--- src/rtl/compute_unit_pkg.sv ---
// compute_unit_pkg: definitions shared by the compute unit front end.
//   - instruction width and field positions of the 16-bit instruction word
//   - control opcodes consumed by the warp scheduler (HALT, BAR, BRA)
//   - scheduler state encoding
package compute_unit_pkg;

  localparam int INST_WIDTH    = 16;
  localparam int OPCODE_MSB    = 15;
  localparam int OPCODE_LSB    = 12;
  localparam int IMM_LONG_MSB  = 7;
  localparam int IMM_LONG_LSB  = 0;
  localparam int IMM_SHORT_MSB = 3;
  localparam int IMM_SHORT_LSB = 0;

  localparam logic [3:0] OP_HALT = 4'hF;
  localparam logic [3:0] OP_BAR  = 4'hE;
  localparam logic [3:0] OP_BRA  = 4'hD;

  typedef enum logic [2:0] {
    ST_IDLE       = 3'd0,
    ST_SELECT     = 3'd1,
    ST_FETCH_REQ  = 3'd2,
    ST_FETCH_WAIT = 3'd3,
    ST_EXEC       = 3'd4,
    ST_ISSUE      = 3'd5,
    ST_DONE       = 3'd6
  } sched_state_e;

endpackage

--- src/rtl/rr_arbiter.sv ---
// rr_arbiter: combinational round-robin pick.
//   req   [N-1:0]  request vector
//   last  [W-1:0]  index granted last time; search starts at last+1
//   grant [N-1:0]  one-hot grant (all zero when nothing requests)
//   valid          at least one request present
module rr_arbiter #(
  parameter int N = 4,
  localparam int W = (N > 1) ? $clog2(N) : 1
) (
  input  logic [N-1:0] req,
  input  logic [W-1:0] last,
  output logic [N-1:0] grant,
  output logic         valid
);

  logic         found;
  logic [W-1:0] idx;

  always_comb begin
    grant = '0;
    found = 1'b0;
    idx   = '0;
    for (int k = 1; k <= N; k++) begin
      idx = W'((int'(last) + k) % N);
      if (!found && req[idx]) begin
        grant[idx] = 1'b1;
        found      = 1'b1;
      end
    end
  end

  assign valid = |req;

endmodule

--- src/rtl/warp_issue_scheduler.sv ---
// warp_issue_scheduler: per-warp PC sequencer with round-robin issue.
// Picks an eligible warp, fetches its instruction, consumes HALT/BAR/BRA
// locally and forwards everything else to the decoder tagged with warp/pc.
//
// Ports:
//   clk, rst (sync, active high)
//   start, warp_enable[NUM_WARPS]          launch (IDLE/DONE only)
//   fetch_req_valid/ready, fetch_pc        instruction fetch request
//   fetch_rsp_valid, fetch_instruction     instruction return
//   issue_valid/ready, issue_instruction,
//   issue_warp_id, issue_pc                decoder issue port
//   done                                   all enabled warps halted
//   perf_issued, perf_stall (32b)          only with WARP_ISSUE_PERF_EN
//
// state         | meaning
// --------------+---------------------------------------------------
// ST_IDLE       | after reset, waiting for start
// ST_SELECT     | round-robin choice among eligible warps
// ST_FETCH_REQ  | fetch request presented for cur_warp
// ST_FETCH_WAIT | waiting for the instruction to return
// ST_EXEC       | decode opcode, consume control instructions
// ST_ISSUE      | instruction offered to the decoder
// ST_DONE       | every enabled warp halted, done=1
module warp_issue_scheduler
  import compute_unit_pkg::*;
#(
  parameter int NUM_WARPS  = 4,
  parameter int INST_WIDTH = 16,
  parameter int PC_WIDTH   = 8,
  localparam int WID = (NUM_WARPS > 1) ? $clog2(NUM_WARPS) : 1
) (
  input  logic                  clk,
  input  logic                  rst,
  input  logic                  start,
  input  logic [NUM_WARPS-1:0]  warp_enable,
  output logic                  fetch_req_valid,
  input  logic                  fetch_req_ready,
  output logic [PC_WIDTH-1:0]   fetch_pc,
  input  logic                  fetch_rsp_valid,
  input  logic [INST_WIDTH-1:0] fetch_instruction,
  output logic                  issue_valid,
  input  logic                  issue_ready,
  output logic [INST_WIDTH-1:0] issue_instruction,
  output logic [WID-1:0]        issue_warp_id,
  output logic [PC_WIDTH-1:0]   issue_pc,
  output logic                  done
`ifdef WARP_ISSUE_PERF_EN
  ,
  output logic [31:0]           perf_issued,
  output logic [31:0]           perf_stall
`endif
);

  sched_state_e          state;
  logic [PC_WIDTH-1:0]   pc_q [NUM_WARPS];
  logic [NUM_WARPS-1:0]  active_q, halted_q, waiting_q;
  logic [NUM_WARPS-1:0]  halted_nxt, waiting_nxt, live_nxt;
  logic [NUM_WARPS-1:0]  eligible, grant;
  logic                  sel_valid;
  logic [WID-1:0]        sel_warp, last_warp, cur_warp;
  logic [INST_WIDTH-1:0] inst_q;
  logic [3:0]            opcode;

  assign eligible = active_q & ~halted_q & ~waiting_q;
  assign opcode   = inst_q[OPCODE_MSB:OPCODE_LSB];

  rr_arbiter #(.N(NUM_WARPS)) u_rr_arbiter (
    .req   (eligible),
    .last  (last_warp),
    .grant (grant),
    .valid (sel_valid)
  );

  always_comb begin
    sel_warp = '0;
    for (int i = 0; i < NUM_WARPS; i++) begin
      if (grant[i]) sel_warp = WID'(i);
    end
  end

  // Barrier release sees this cycle's HALT/BAR, so the last warp arriving
  // (or halting) frees the others in the same cycle.
  always_comb begin
    halted_nxt  = halted_q;
    waiting_nxt = waiting_q;
    if (state == ST_EXEC && opcode == OP_HALT) halted_nxt[cur_warp] = 1'b1;
    if (state == ST_EXEC && opcode == OP_BAR)  waiting_nxt[cur_warp] = 1'b1;
    live_nxt = active_q & ~halted_nxt;
    if (live_nxt != '0 && waiting_nxt == live_nxt) waiting_nxt = '0;
  end

  always_ff @(posedge clk) begin
    if (rst) begin
      state     <= ST_IDLE;
      active_q  <= '0;
      halted_q  <= '0;
      waiting_q <= '0;
      last_warp <= WID'(NUM_WARPS - 1);
      cur_warp  <= '0;
      inst_q    <= '0;
      for (int i = 0; i < NUM_WARPS; i++) pc_q[i] <= '0;
    end else begin
      halted_q  <= halted_nxt;
      waiting_q <= waiting_nxt;
      case (state)
        ST_IDLE, ST_DONE: begin
          if (start) begin
            if (warp_enable != '0) begin
              for (int i = 0; i < NUM_WARPS; i++) pc_q[i] <= '0;
              active_q  <= warp_enable;
              halted_q  <= '0;
              waiting_q <= '0;
              state     <= ST_SELECT;
            end else begin
              state <= ST_DONE;
            end
          end
        end
        ST_SELECT: begin
          if (sel_valid) begin
            cur_warp  <= sel_warp;
            last_warp <= sel_warp;
            state     <= ST_FETCH_REQ;
          end else if ((active_q & ~halted_q) == '0) begin
            state <= ST_DONE;
          end
        end
        ST_FETCH_REQ: begin
          if (fetch_req_ready) state <= ST_FETCH_WAIT;
        end
        ST_FETCH_WAIT: begin
          if (fetch_rsp_valid) begin
            inst_q <= fetch_instruction;
            state  <= ST_EXEC;
          end
        end
        ST_EXEC: begin
          case (opcode)
            OP_HALT: state <= ST_SELECT;
            OP_BAR: begin
              pc_q[cur_warp] <= pc_q[cur_warp] + PC_WIDTH'(1);
              state          <= ST_SELECT;
            end
            OP_BRA: begin
              pc_q[cur_warp] <= PC_WIDTH'(inst_q[IMM_LONG_MSB:IMM_LONG_LSB]);
              state          <= ST_SELECT;
            end
            default: state <= ST_ISSUE;
          endcase
        end
        ST_ISSUE: begin
          if (issue_ready) begin
            pc_q[cur_warp] <= pc_q[cur_warp] + PC_WIDTH'(1);
            state          <= ST_SELECT;
          end
        end
        default: state <= ST_IDLE;
      endcase
    end
  end

  // Data outputs are gated to zero outside their valid states.
  assign fetch_req_valid   = (state == ST_FETCH_REQ);
  assign fetch_pc          = fetch_req_valid ? pc_q[cur_warp] : '0;
  assign issue_valid       = (state == ST_ISSUE);
  assign issue_instruction = issue_valid ? inst_q : '0;
  assign issue_warp_id     = issue_valid ? cur_warp : '0;
  assign issue_pc          = issue_valid ? pc_q[cur_warp] : '0;
  assign done              = (state == ST_DONE);

`ifdef WARP_ISSUE_PERF_EN
  logic start_ok;
  assign start_ok = start && (state == ST_IDLE || state == ST_DONE);

  always_ff @(posedge clk) begin
    if (rst || start_ok) begin
      perf_issued <= '0;
      perf_stall  <= '0;
    end else begin
      if (issue_valid && issue_ready && perf_issued != '1)
        perf_issued <= perf_issued + 32'd1;
      if (issue_valid && !issue_ready && perf_stall != '1)
        perf_stall <= perf_stall + 32'd1;
    end
  end
`endif

endmodule
--- config.mk ---
export PLATFORM = asap7
export DESIGN_NAME = warp_issue_scheduler
export DESIGN_NICKNAME = d
export VERILOG_FILES = /design/src/rtl/compute_unit_pkg.sv /design/src/rtl/rr_arbiter.sv /design/src/rtl/warp_issue_scheduler.sv
export SDC_FILE = /design/constraint.sdc
export NUM_CORES = 1
export LEC_CHECK = 0
export BUFFER_PORTS_ARGS = -buffer_cell BUFx4_ASAP7_75t_R
export CAP_MARGIN = 15
export CORE_UTILIZATION = 29
export CORNER = TC
export CTS_CLUSTER_SIZE = 40
export DETAILED_ROUTE_END_ITERATION = 8
export HOLD_SLACK_MARGIN = 6.0
export PLACE_DENSITY = 0.45
export REMOVE_ABC_BUFFERS = 1
export SYNTH_ARGS = -nofsm -noshare
export SYNTH_HDL_FRONTEND = slang
export SYNTH_HIERARCHICAL = 1
export SYNTH_MINIMUM_KEEP_SIZE = 0
export SYNTH_SLANG_ARGS = --single-unit
--- constraint.sdc ---
# times in ps, capacitances in fF
create_clock -name clk -period 480 [get_ports clk]
set_input_delay 72 -clock clk [delete_from_list [all_inputs] [get_ports clk]]
set_output_delay 72 -clock clk [all_outputs]
set_load 3 [all_outputs]
### Yosys cells after proc, flatten, opt, wreduce, memory -nomap -nowiden

Memory sizes are Yosys's and may differ from the RTL's. A register that Yosys moved wholly into a read port is not among the register bits.
Index checks and enable logic that the tools add are counted.

| storage, ports and cells | value |
|---|---|
| register bits | 35 |
| bits in writable memories | 32 |
| input port bits | 26 |
| output and inout bits | 37 |
| word-level logic and storage cells | 161 |
| memories | 1 |

| operators by class | value |
|---|---|
| $add $sub $neg | 5 |
| order comparisons | 10 |
| equal/unequal tests | 15 |
| multiplexer cells | 80 |
| bitwise operators | 17 |
| reductions and logical operators | 26 |

Memory list:

| memory | depth | width | read ports | clocked after Yosys merged registers in | wr ports | line | source |
|---|---|---|---|---|---|---|---|
| pc_q | 4 | 8 | 1 | 1 | 4 | warp_issue_scheduler.sv:55 | `logic [PC_WIDTH-1:0] pc_q [NUM_WARPS];` |

Operators by type and width:

| operator | number |
|---|---|
| 8-bit two-way mux | 9 |
| 4-bit two-way mux | 13 |
| 1-bit two-way mux | 33 |
| 3-bit two-way mux | 8 |
| 4-bit OR | 5 |
| 3-bit case mux with 6 select lines | 1 |
| 16-bit two-way mux | 1 |
| 2-bit by 3-bit < comparator with 1-bit output (second input constant) | 5 |
| 4-bit bitwise AND | 3 |
| 4-bit == test (second input constant) | 3 |
| 2-bit two-way mux | 6 |
| 4-bit NOT | 3 |
| 1-bit logical AND | 11 |
| 1-bit demux with 2-bit select | 5 |
| 2-bit by 1-bit >= comparator with 1-bit output (second input constant) | 5 |
| 3-bit == test (second input constant) | 3 |
| 8-bit by 1-bit adder with 8-bit output (second input constant) | 1 |
| 1-bit binary-select mux with 2-bit select | 4 |
| 4-bit nonzero test | 2 |
| 8-bit OR reduction | 1 |
| 3-bit by 2-bit == test with 1-bit output (second input constant) | 2 |
| 1-bit OR | 6 |
| 5-bit AND reduction | 1 |
| 2-bit by 1-bit adder with 2-bit output (second input constant) | 2 |
| 14 further kinds | 20 |

### Logic depth before layout (Yosys ltp)

Gate-level depths: netlist (run 1).

| depth | value |
|---|---|
| word-level depth | 20 |
| mapped depth | 11 |
| mapped depth without buffers | 8 |

### By module

Netlist (run 1), hierarchy kept.

Modules (own cells, without submodules):

| module | instances | cells each | area each (µm²) | sequential area each (µm²) |
|---|---|---|---|---|
| warp_issue_scheduler | 1 | 488 | 60.449 | 20.120 |
| rr_arbiter | 1 | 23 | 2.347 | 0.000 |

### Worst setup path after synthesis (run 1)

No wires, ideal clock.

| path | value |
|---|---|
| path type | register to register |
| from | register active_q[1] |
| to | register state[0] |
| setup time | 20.3 ps |
| arrival time | 317.5 ps |
| data required time | 459.7 ps |
| setup slack | 142.2 ps |
| stages on the path, launching flop included | 12 |
| path buffers | 3 |
| period minus slack after synthesis | 337.8 ps |
| cell sequence | DFFHQNx1 -> INVx1 -> AND3x1 -> BUFx2 -> BUFx3 -> OR4x2 -> INVx1 -> AND4x1 -> AO221x1 -> BUFx2 -> AO221x1 -> AND3x1 |

| between the ends | value |
|---|---|
| longest elaborated chain between the ends | 5 |
| elaborated cells on any way between the ends | 8 |
| those cells by class | eq/ne: 1; mux: 2; bitwise: 2; reduce/logical: 3 |

Ends and longest elaborated chain:

| item | line | source |
|---|---|---|
| start: declaration | warp_issue_scheduler.sv:56 | `logic [NUM_WARPS-1:0] active_q, halted_q, waiting_q;` |
| start signal: assignment | warp_issue_scheduler.sv:110 | `active_q <= warp_enable;` |
| 4-bit bitwise AND * (2 in series) | warp_issue_scheduler.sv:64 | `assign eligible = active_q & ~halted_q & ~waiting_q;` |
| via eligible[1] | warp_issue_scheduler.sv:58 | `logic [NUM_WARPS-1:0] eligible, grant;` |
| 4-bit OR reduction * | rr_arbiter.sv:32 | `assign valid = \|req;` |
| via sel_valid | warp_issue_scheduler.sv:59 | `logic sel_valid;` |
| 3-bit inequality test (no source line) or 3-bit two-way mux (tied branches) | - |  |
| 5-bit AND reduction (no source line) or 3-bit case mux with 6 select lines (tied branches) | - |  |
| end signal: assignment | warp_issue_scheduler.sv:94 | `state <= ST_IDLE;` |
| end signal: assignment | warp_issue_scheduler.sv:113 | `state <= ST_SELECT;` |
| end signal: assignment | warp_issue_scheduler.sv:115 | `state <= ST_DONE;` |
| end: declaration | warp_issue_scheduler.sv:54 | `sched_state_e state;` |

The timed path passes the listed nets; every way through them passes the cells marked *.
A chain may end at the register's enable or synchronous reset.

==> results, run 1 <==
- The run finished with clean final reports.
- A synthesized cell averages 0.123 sq um.
- The die covers 278 sq um.
- The worst hold path cell count is 2.
- Across every metal layer, demand over resource in global routing totals 0.0660.
- The number of diodes is 0.
- The latest clock arrival within the worst-skew pair is 64 ps.
- The transition time at the pin with the least slew margin is 171 ps.
- The data arrival time of the critical path is 357 ps.
- The worst hold path startpoint is rst.
- The post-CTS resize count is 0.
- The starting density of the core is 0.293.
- In the final design database the tool counted 578 nets.
- The highest fanout seen on the critical path is 14.
- Setup repair after global routing left no endpoint under its margin.
- On the critical path, the stage with the largest delay is an instance of OA211x2.
- The final routed wire length divided by cell count is 2.22 microns.
- For this run, global-route usage on M4 was measured as 0.0189.
- Pin placement for this block handled 63 I/O pins.
- The maximum operating frequency is 2.33 GHz.
- Measured in cells, the most critical reg-to-reg path has a length of 6.
- The worst register-to-register path begins at state[0].
- The capture endpoint of the worst hold path is cur_warp[0].
- The first global-routing pass estimated 2300 microns of wire.
- Fill cells in the final layout number 1027.
- The worst register-to-register path ends at waiting_q[1].
- Once placement finished, the instance area stood at 69.5 sq um.
- The worst hold path belongs to the class in2reg.
- Counting every instance in the synthesized netlist gives 508.
- Dividing total power by cell area gives a power density of 9110 mW/mm^2.
- Detailed placement ended at an HPWL of 1070 microns.
- The routed design has 1480 microns of wire.
- The post-CTS repair timing setup buffer count is 0.
- For this run, global-route usage on M3 was measured as 0.134.
- The setup violation total in the final timing report is 0.
- The peak supply drop is 2150 uV.
- The net switching power figure is 0.000254 W.
- The M2 track demand over resource is 0.146.
- The area of the mapped netlist is 62.5 sq um.
- The family with the most delay on the worst path is buffers and inverters.
- The number of buffers added on ports is 62.
- The final count of pins violating max slew is 0.
- In the layout the commonest cells are BUFx4 (71), DFFHQNx1 (69), INVx1 (57), AO21x1 (47), NAND2x1 (43).
- The number of buffers added by the clock tree synthesis step is 9.
- The first detailed-routing pass ran for 4 iterations.
- The portion of the clock cycle consumed by the worst path in the final layout is 0.894.
- Of the total power, registers draw 0.347.
- The total number of vias is 4659.
- The die outline width is 16.7 microns.
- The internal power summed over all cells is 0.000398 W.
- In this run the remaining antenna-violating nets after routing total 0.
- Of the total power, the clock network draws 0.211.
- The yosys synthesis warning count is 33.
- Global routing finished with a remaining overflow of 0.
- CTS built an H-tree with a depth of 3.
- The cell sitting at the root of the clock tree is a BUFx4.
- The via count of the first global-routing pass was 4395.
- The busiest layer in global routing is M2.
- For the final database, setup skew stands at 3.82 ps.
- Clock-pin slew was measured on the worst setup and hold paths at 23 ps.
- The remaining max-slew budget at the tightest pin is 0.465.
- STA classifies the critical path startpoint as a register.
- From bottom edge to top edge, the die measures 16.7 microns.
- The tool flagged a number of max-cap violations equal to 0.
- The clock net in this run drives a total of 69 sinks.
- The count of buffering cells on the critical path with inverters included is 3.
- The post-layout worst setup margin is 50.9 ps.
- The area overhead of the layout relative to synthesis is 14.5%.
- The share of total power dissipated in combinational logic is 0.442.
- The net switching fraction of the power is 0.389.
- Entering global routing, the biggest net connects 37 pins.
- The total area inside the core boundary comes to 213 sq um.
- Once layout is done, the placed cells without fillers occupy 71.5 sq um.
- Summing all flip-flop and latch instances after layout gives 20.1 sq um.
- The fraction of final layout cells sized beyond drive strength 1 is 0.357.
- The worst slack at placement is 98.3 ps.
- STA classifies the critical path endpoint as an output port.
- For the worst setup path, the data required time is 408 ps.
- For this run, design rule violations remaining after detail routing come to 0.
- No sink is reached through more buffers than the 2 on the longest clock path.
- The time the worst path needs with I/O delays and setup is 429 ps.
- In this run, post-CTS hold repair placed 0 buffers.
- In this run the core area contains 54 standard-cell rows.
- The number of design-rule violations left by the first detailed-router iteration is 133.
- The critical path goes through BUFx3 -> INVx1 -> OA211x2 -> AO21x1 -> AND2x2 -> BUFx4.
- The library cell used most frequently in the layout, excluding fill and tap cells, is BUFx4.
- The accumulated negative setup slack is 0 ps.
- The setup slack on the worst flop-to-flop path is 96 ps.
- The final-report hold violation count is 0.
- The leakage power is 69.1 nW.
- The stage delay of the slowest cell on the critical path is 67 ps.
- The congestion estimate from routability-driven global placement came to 0.552.
- The critical path in this run is classified as reg2out.
- The multi-input combinational cell area is 36.8 sq um.
- Using the TritonRoute via totals, the vias-per-cell ratio works out to 7.01.
- The clock tree from TritonCTS is done.
through the flow:
step	total power, W	utilization	instances	hold slack [ps]
floorplan	0.000473	-	474	54.5
global placement	0.000522	0.326	649	55.6
detailed placement	0.000523	0.326	649	56.6
CTS	0.000656	0.335	665	34.9
global route	0.000679	0.335	665	34.2
finish	0.000652	0.335	665	37.0
cell type report:
class	count	area share
Timing Repair Buffer	67	0.0946
Multi-Input combinational cell	344	0.514
Clock inverter	1	0.00102
Inverter	61	0.0385
Tap cell	108	0.0440
Sequential cell	69	0.281
Clock buffer	15	0.0269
layer usage:
layer	share of wire	wire length (microns)	vias up
M5	0.030	45	0
M3	0.50	737	211
M1	-	-	1846
M7	0	0	-
M6	0	0	0
M2	0.41	612	2553
M4	0.055	81	49
worst reg2reg max path: stages, from the launching register on:
cell,delay (ps)
DFFHQNx1,98
INVx1,35
OR5x1,96
OR3x1,53
OA21x2,20
OA33x2,45
OA211x2,34
flip-flops by register name (all words and copies together), names as in the netlist, named ones only:
| signal | count |
|---|---|
| waiting_q | 4 |
| cur_warp | 2 |
| active_q | 4 |
| last_warp | 2 |
| halted_q | 4 |
| inst_q | 16 |
| state | 3 |
| pc_q | 32 |
how the worst max path moves through the flow:
stage             start          end  slack (ps)  depth (start not counted)
2_1_floorplan  state[1]     state[1]          79                          7
3_3_place_gp   state[0]   pc_q[0][3]         105                          6
3_5_place_dp   state[0]   pc_q[0][6]          98                          6
4_1_cts        register  fetch_pc[7]          49                          6
5_1_grt        register  fetch_pc[3]          32                          6
6_report       register  fetch_pc[7]          51                          6
power groups by stage:
stage          sequential [W]  clock, W  combinational (W)
2_1_floorplan        0.000236         0           0.000237
3_3_place_gp         0.000235         0           0.000288
3_5_place_dp         0.000235         0           0.000288
4_1_cts              0.000227  0.000139           0.000289
5_1_grt              0.000229  0.000146           0.000304
6_report             0.000226  0.000137           0.000288
Power figures use the tool's default switching activity.
==> run 2: changes to the inputs <==
--- a/config.mk
+++ b/config.mk
@@ -13,6 +13,7 @@
 export DETAILED_ROUTE_END_ITERATION = 8
 export HOLD_SLACK_MARGIN = 6.0
 export PLACE_DENSITY = 0.45
+export RECOVER_POWER = 50
 export REMOVE_ABC_BUFFERS = 1
 export SYNTH_ARGS = -nofsm -noshare
 export SYNTH_HDL_FRONTEND = slang
==> results, run 2 (synthesized netlist as in run 1, its figures left out) <==
- After clock tree synthesis, the repair step resized 0 gates.
- The library cells used most frequently in the layout, excluding fill and tap cells, are BUFx4 (71), DFFHQNx1 (69), INVx1 (59), AO21x1 (47), NAND2x1 (43).
- The wire length of the first global-routing pass is 2300 microns.
- The final routed wire length divided by cell count is 2.22 microns.
- The fraction of final layout cells sized beyond drive strength 1 is 0.354.
- The total power divided by cell area is 9110 mW/mm^2.
- The number of buffers added by the clock tree synthesis step is 9.
- The portion of the clock cycle consumed by the worst path in the final layout is 0.894.
- Buffers placed on the I/O ports in this run total 62.
- The final count of pins violating max slew came to 0.
- The maximum root-to-sink buffer count is 2.
- The cell area after placement is 69.5 sq um.
- The most common cell after layout, fill and taps aside is BUFx4.
- The number of flip-flops under the largest register name is 32.
- The time the worst path needs with I/O delays and setup is 429 ps.
- The largest registers in the layout are pc_q x32, inst_q x16.
- Adding up every negative setup slack in the final design gives 0 ps.
- The worst-case IR drop observed on VDD is 2150 uV.
- The start-to-end type of the worst setup path is reg2out.
- In this run the number of H-tree levels came out at 3.
- After clock tree synthesis, the flow added hold-fix buffers numbering 0.
- The remaining number of nets flagged by the antenna check after routing is 0.
- The via count of the first global-routing pass came to 4395.
- 0 antenna diodes ended up in the layout.
- The total global-route track usage is 0.0660.
- The number of optimization iterations in the first detailed-route pass is 4.
- The worst setup path is launched from a register.
- Setup violations remaining at the end of the flow were counted as 0.
- Of the total power, registers draw 0.347.
- The total routed wirelength is 1480 microns.
- The remaining global-route overflow is 0.
- For this run, the top clock speed supported by timing is 2.33 GHz.
- The die covers 278 sq um.
- Data arrives at the worst endpoint at 357 ps.
- The die is 16.7 microns wide.
- The final-report hold violation count came to 0.
- Across all register-to-register paths, the minimum setup slack is 96 ps.
- The number of design-rule violations left by the first detailed-router iteration is 133.
- The endpoint type of the worst setup path is an output port.
- The tightest min-delay check is of the in2reg type.
- The per-cell via count in the routed design is 7.01.
- Entering global routing, the biggest net connects 37 pins.
- The run finished with clean final reports.
- In this run the critical register-to-register path is launched from state[0].
- The initial utilization of the core area, before any placement, comes to 0.293.
- The cell at the root of the clock tree is BUFx4.
- The internal power summed over all cells is 0.000398 W.
- Detailed placement ended at an HPWL of 1070 microns.
- In the final design database the tool counted 578 nets.
- TritonCTS built the clock tree.
- The core outline area is 213 sq um.
- The number of I/O pins is 63.
- Between clock sinks in the finished design, the worst skew comes to 3.82 ps.
- In this run the core area contains 54 standard-cell rows.
- The net switching fraction of the power is 0.389.
- STA puts the critical path data required time at 408 ps.
- The clock edge transition at the registers on the reported setup and hold paths is 23 ps.
- The reported max-cap violation count is 0.
- The global placement routability congestion is 0.552.
- The cell area after layout is 71.5 sq um.
- The proportion of power drawn by combinational gates is 0.442.
- Measured along the y axis, the die boundary spans 16.7 microns.
- Summed over all cells, the static leakage comes to 68.8 nW.
- The number of DRC violations after detailed routing is 0.
- The TritonCTS sink count is 69.
- The transition time at the pin with the least slew margin is 171 ps.
- Once the clock tree was built, the setup fixing pass inserted 0 buffers.
- The later pin in the worst-skew pair is clocked with a latency of 64 ps.
- The post-layout worst setup margin is 50.9 ps.
- Along the worst path, the maximum fanout reaches 14.
- The area overhead of the layout relative to synthesis is 14.4%.
- The register containing the most flip-flops in the final layout is pc_q.
- The startpoint identified for the worst hold timing path is rst.
- The clock share of power is 0.211.
- Setup repair after global routing left no endpoint under its margin.
- The total number of vias is 4660.
- For this design the total switching power over the nets is 0.000253 W.
- Timing analysis after detailed placement gives a worst setup slack of 98.3 ps.
- Headroom to the max-slew limit came out at 0.465.
## run 2: cell types whose count changed in the layout (fill, tap and decap cells not counted)
cell   delta
INVx2     -1
BUFx2     +2
INVx1     +2
BUFx3     -2
INVx4     -1
## run 2: path summary, 6_finish.rpt
kind | endpoint | cells past startpoint
setup / recovery | fetch_pc[7] | 6
hold / removal | cur_warp[0] | 2
setup reg to reg | waiting_q[1] | 6
hold reg to reg | halted_q[2] | 1
## run 2: per-layer routing
layer,GRT usage,vias up,routed length [microns]
M5,0.0221,0,45
M2,0.146,2554,613
M3,0.134,211,737
M1,-,1846,-
M4,0.0189,49,81
M7,0,-,0
M6,0,0,0
## run 2: per-stage QoR
stage,hold slack [ps],util,std cells,total power [W]
final,37.0,0.335,665,0.000651
after global routing,34.2,0.335,665,0.000678
after CTS,34.9,0.335,665,0.000656
after detailed placement,56.6,0.326,649,0.000523
after global placement,55.6,0.326,649,0.000522
after floorplan,54.5,-,474,0.000473
## run 2: worst max-delay path: stages (launching register included)
cell	delay, ps
DFFHQNx1	52
BUFx3	35
INVx1	54
OA211x2	67
AO21x1	31
AND2x2	23
BUFx4	28
## run 2: area by class of cell
cell class              instances  area [sq um]
flip-flops and latches         69          20.1
clock inverters                 1        0.0729
multi-input cells             344          36.8
inverters                      61          2.70
clock buffers                  15          1.92
well taps                     108          3.15
fillers                      1032           142
repair buffers                 67          6.74
## run 2: power by group through the flow
stage | Combinational [W] | Clock, W | Sequential, W
floorplan | 0.000237 | 0 | 0.000236
global placement | 0.000288 | 0 | 0.000235
detailed placement | 0.000288 | 0 | 0.000235
CTS | 0.000289 | 0.000139 | 0.000227
global route | 0.000304 | 0.000146 | 0.000228
finish | 0.000288 | 0.000137 | 0.000226
==> run 3: changes to the inputs <==
--- a/config.mk
+++ b/config.mk
@@ -7,13 +7,14 @@
 export LEC_CHECK = 0
 export BUFFER_PORTS_ARGS = -buffer_cell BUFx4_ASAP7_75t_R
 export CAP_MARGIN = 15
+export CORE_MARGIN = 2
 export CORE_UTILIZATION = 29
 export CORNER = TC
 export CTS_CLUSTER_SIZE = 40
 export DETAILED_ROUTE_END_ITERATION = 8
 export HOLD_SLACK_MARGIN = 6.0
 export PLACE_DENSITY = 0.45
-export RECOVER_POWER = 50
+export RECOVER_POWER = 25
 export REMOVE_ABC_BUFFERS = 1
 export SYNTH_ARGS = -nofsm -noshare
 export SYNTH_HDL_FRONTEND = slang
==> results, run 3 (synthesized netlist as in run 1, its figures left out) <==
- The pre-antenna-repair detailed-routing pass consisted of 3 iterations.
- Once detailed placement completed, the half-perimeter wirelength came to 1140 microns.
- The highest-delay cell along the critical path is INVx2.
- The register containing the most flip-flops in the final layout is pc_q.
- The number of setup buffers added after CTS is 0.
- Setup violations remaining at the end of the flow were counted as 0.
- The via count of the first global-routing pass came to 4309.
- The latest clock arrival within the worst-skew pair is 65 ps.
- The amount of wire on M3 after detailed routing is 769 microns.
- After global routing the overflow that remains totals 0.
- The first global-routing pass estimated 2360 microns of wire.
- The maximum operating frequency is 2.45 GHz.
- In this run the worst hold path is classified as in2reg.
- The time the worst path needs with I/O delays and setup is 408 ps.
- The cell area after placement is 69.5 sq um.
- Of all nets on the critical path, the largest fanout is 23.
- The fraction of final layout cells sized beyond drive strength 1 is 0.357.
- The total routed wirelength is 1550 microns.
- Detailed routing inserted a total of 4598 vias.
- The endpoint type of the worst setup path is an output port.
- The floorplan step defined a core boundary enclosing 209 sq um.
- Clock tree synthesis selected as its root buffer the cell BUFx4.
- The worst setup skew after layout is 4.80 ps.
- The post-CTS resize count is 0.
- The portion of the clock cycle consumed by the worst path in the final layout is 0.849.
- At the placement stage, the worst setup path has a slack of 104 ps.
- Of the total power, the clock network draws 0.233.
- Detailed routing placed a total of 93 microns of wire on M4.
- The final-report hold violation count came to 0.
- Setup total negative slack on the finished layout was measured at 0 ps.
- The area growth from synthesis to layout is 14.9%.
- Setup repair after global routing left no endpoint under its margin.
- The leakage power is 69.6 nW.
- The final design utilization is 0.344.
- Across the run, the number of max-cap violations was 0.
- The peak supply drop is 2290 uV.
- For this block, wires on M2 add up to 643 microns.
- The pin count of the biggest net entering global routing is 37.
- Measured against its own limit, the worst slew margin works out to 0.469.
- The largest registers in the layout are pc_q x32, inst_q x16.
- The remaining number of nets flagged by the antenna check after routing is 0.
- Clock tree synthesis inserted a total of 9 buffers.
- The final total power is 0.000673 W.
- The number of buffers added on ports is 62.
- For the pin with the worst max-slew slack, the measured transition is 170 ps.
- The net switching fraction of the power is 0.386.
- For this design the total switching power over the nets is 0.000260 W.
- Walking the worst path, the cells encountered are BUFx3 -> INVx2 -> AO211x2 -> NAND2x1 -> AND2x2 -> BUFx4.
- Once routing completed, OpenROAD measured the worst setup slack at 72.3 ps.
- The total global-route track usage is 0.0544.
- The congestion estimate from routability-driven global placement came to 0.551.
- The floorplan has 53 rows.
- The post-cts hold buffer count is 0.
- The start-to-end type of the worst setup path is reg2out.
- The internal portion of the total power is 0.000413 W.
- The count of nets after finishing is 578.
- The final count of pins violating max slew came to 0.
- The flow ran to the end, and the final reports show no timing, DRC or antenna violations.
- The clock passes through at most 2 buffers.
- Data on the critical path arrives at its endpoint at 336 ps.
- In this run the number of H-tree levels came out at 3.
- The library cells used most frequently in the layout, excluding fill and tap cells, are BUFx4 (71), DFFHQNx1 (69), INVx1 (57), AO21x1 (47), NAND2x1 (43).
- The sequential power share is 0.331.
- The detailed router finished its first iteration with 77 violations.
- Clock-pin slew was measured on the worst setup and hold paths at 26 ps.
- For this design the ratio of total power to cell area is 9370 mW/mm^2.
- The number of I/O pins is 63.
- The number of flip-flops under the largest register name is 32.
- The required arrival time at the worst endpoint is 408 ps.
- For this run, the slowest stage of the critical path takes 56 ps.
- The type of origin of the critical path is a register.
- TritonCTS built the clock tree.
- The die footprint is 349 sq um.
- The initial utilization of the core area, before any placement, comes to 0.299.
- The per-cell via count in the routed design is 6.94.
- The number of antenna diodes in the final layout is 0.
- In this run the horizontal extent of the chip is 18.7 microns.
- The number of DRC violations after detailed routing is 0.
- The finished cells cover 71.8 sq um.
- The proportion of power drawn by combinational gates is 0.436.
- The most common cell after layout, fill and taps aside is BUFx4.
- The die is 18.7 microns tall.
- Dividing the detail-routed wire length by the instance count gives 2.34 microns.
- The TritonCTS sink count is 69.
## run 3: cell count changes in the layout (fill, tap and decap cells not counted)
| cell | before | now |
|---|---|---|
| BUFx24 | 0 | 2 |
| BUFx2 | 3 | 1 |
| BUFx3 | 3 | 4 |
| INVx2 | 2 | 3 |
| INVx1 | 59 | 57 |
| BUFx10 | 4 | 1 |
| INVx4 | 0 | 1 |
| INVx3 | 1 | 3 |
## run 3: layout make-up
class	count	area [sq um]
clock buffers	13	2.11
clock inverters	3	0.219
fillers	1022	137
inverters	61	2.76
multi-input cells	344	36.8
flip-flops and latches	69	20.1
well taps	106	3.09
repair buffers	67	6.75
## run 3: path summary, 6_finish.rpt
path                from      endpoint  slack, ps  cells past startpoint
max reg2reg     state[0]  waiting_q[2]         97                      6
max             register   fetch_pc[0]         72                      6
min reg2reg  halted_q[2]   halted_q[2]         56                      1
min                  rst   cur_warp[0]         36                      2
## run 3: metal layers
metal	global-route usage	vias to the layer above	share of wire
M1	-	1846	-
M3	0.109	170	0.49
M4	0.0212	52	0.060
M6	0	0	0
M5	0.0151	0	0.030
M7	0	-	0
M2	0.119	2530	0.41
## run 3: metrics by stage
stage / instances / hold WS, ps
global route: 663 / 31.9
finish: 663 / 36.0
detailed placement: 647 / 56.7
global placement: 647 / 55.7
floorplan: 474 / 54.5
CTS: 663 / 33.5
## run 3: worst max-delay path: cells and delay by family (launching register included)
| family | cells | cell delay (ps) |
|---|---|---|
| compound gates | 1 | 48 |
| buf+inv | 3 | 124 |
| flops | 1 | 52 |
| simple gates | 2 | 39 |
## run 3: power groups by stage
stage	registers [W]	clock network [W]	logic (W)
2_1_floorplan	0.000236	0	0.000237
3_3_place_gp	0.000231	0	0.000292
3_5_place_dp	0.000231	0	0.000294
4_1_cts	0.000223	0.000159	0.000295
5_1_grt	0.000225	0.000165	0.000309
6_report	0.000223	0.000157	0.000293
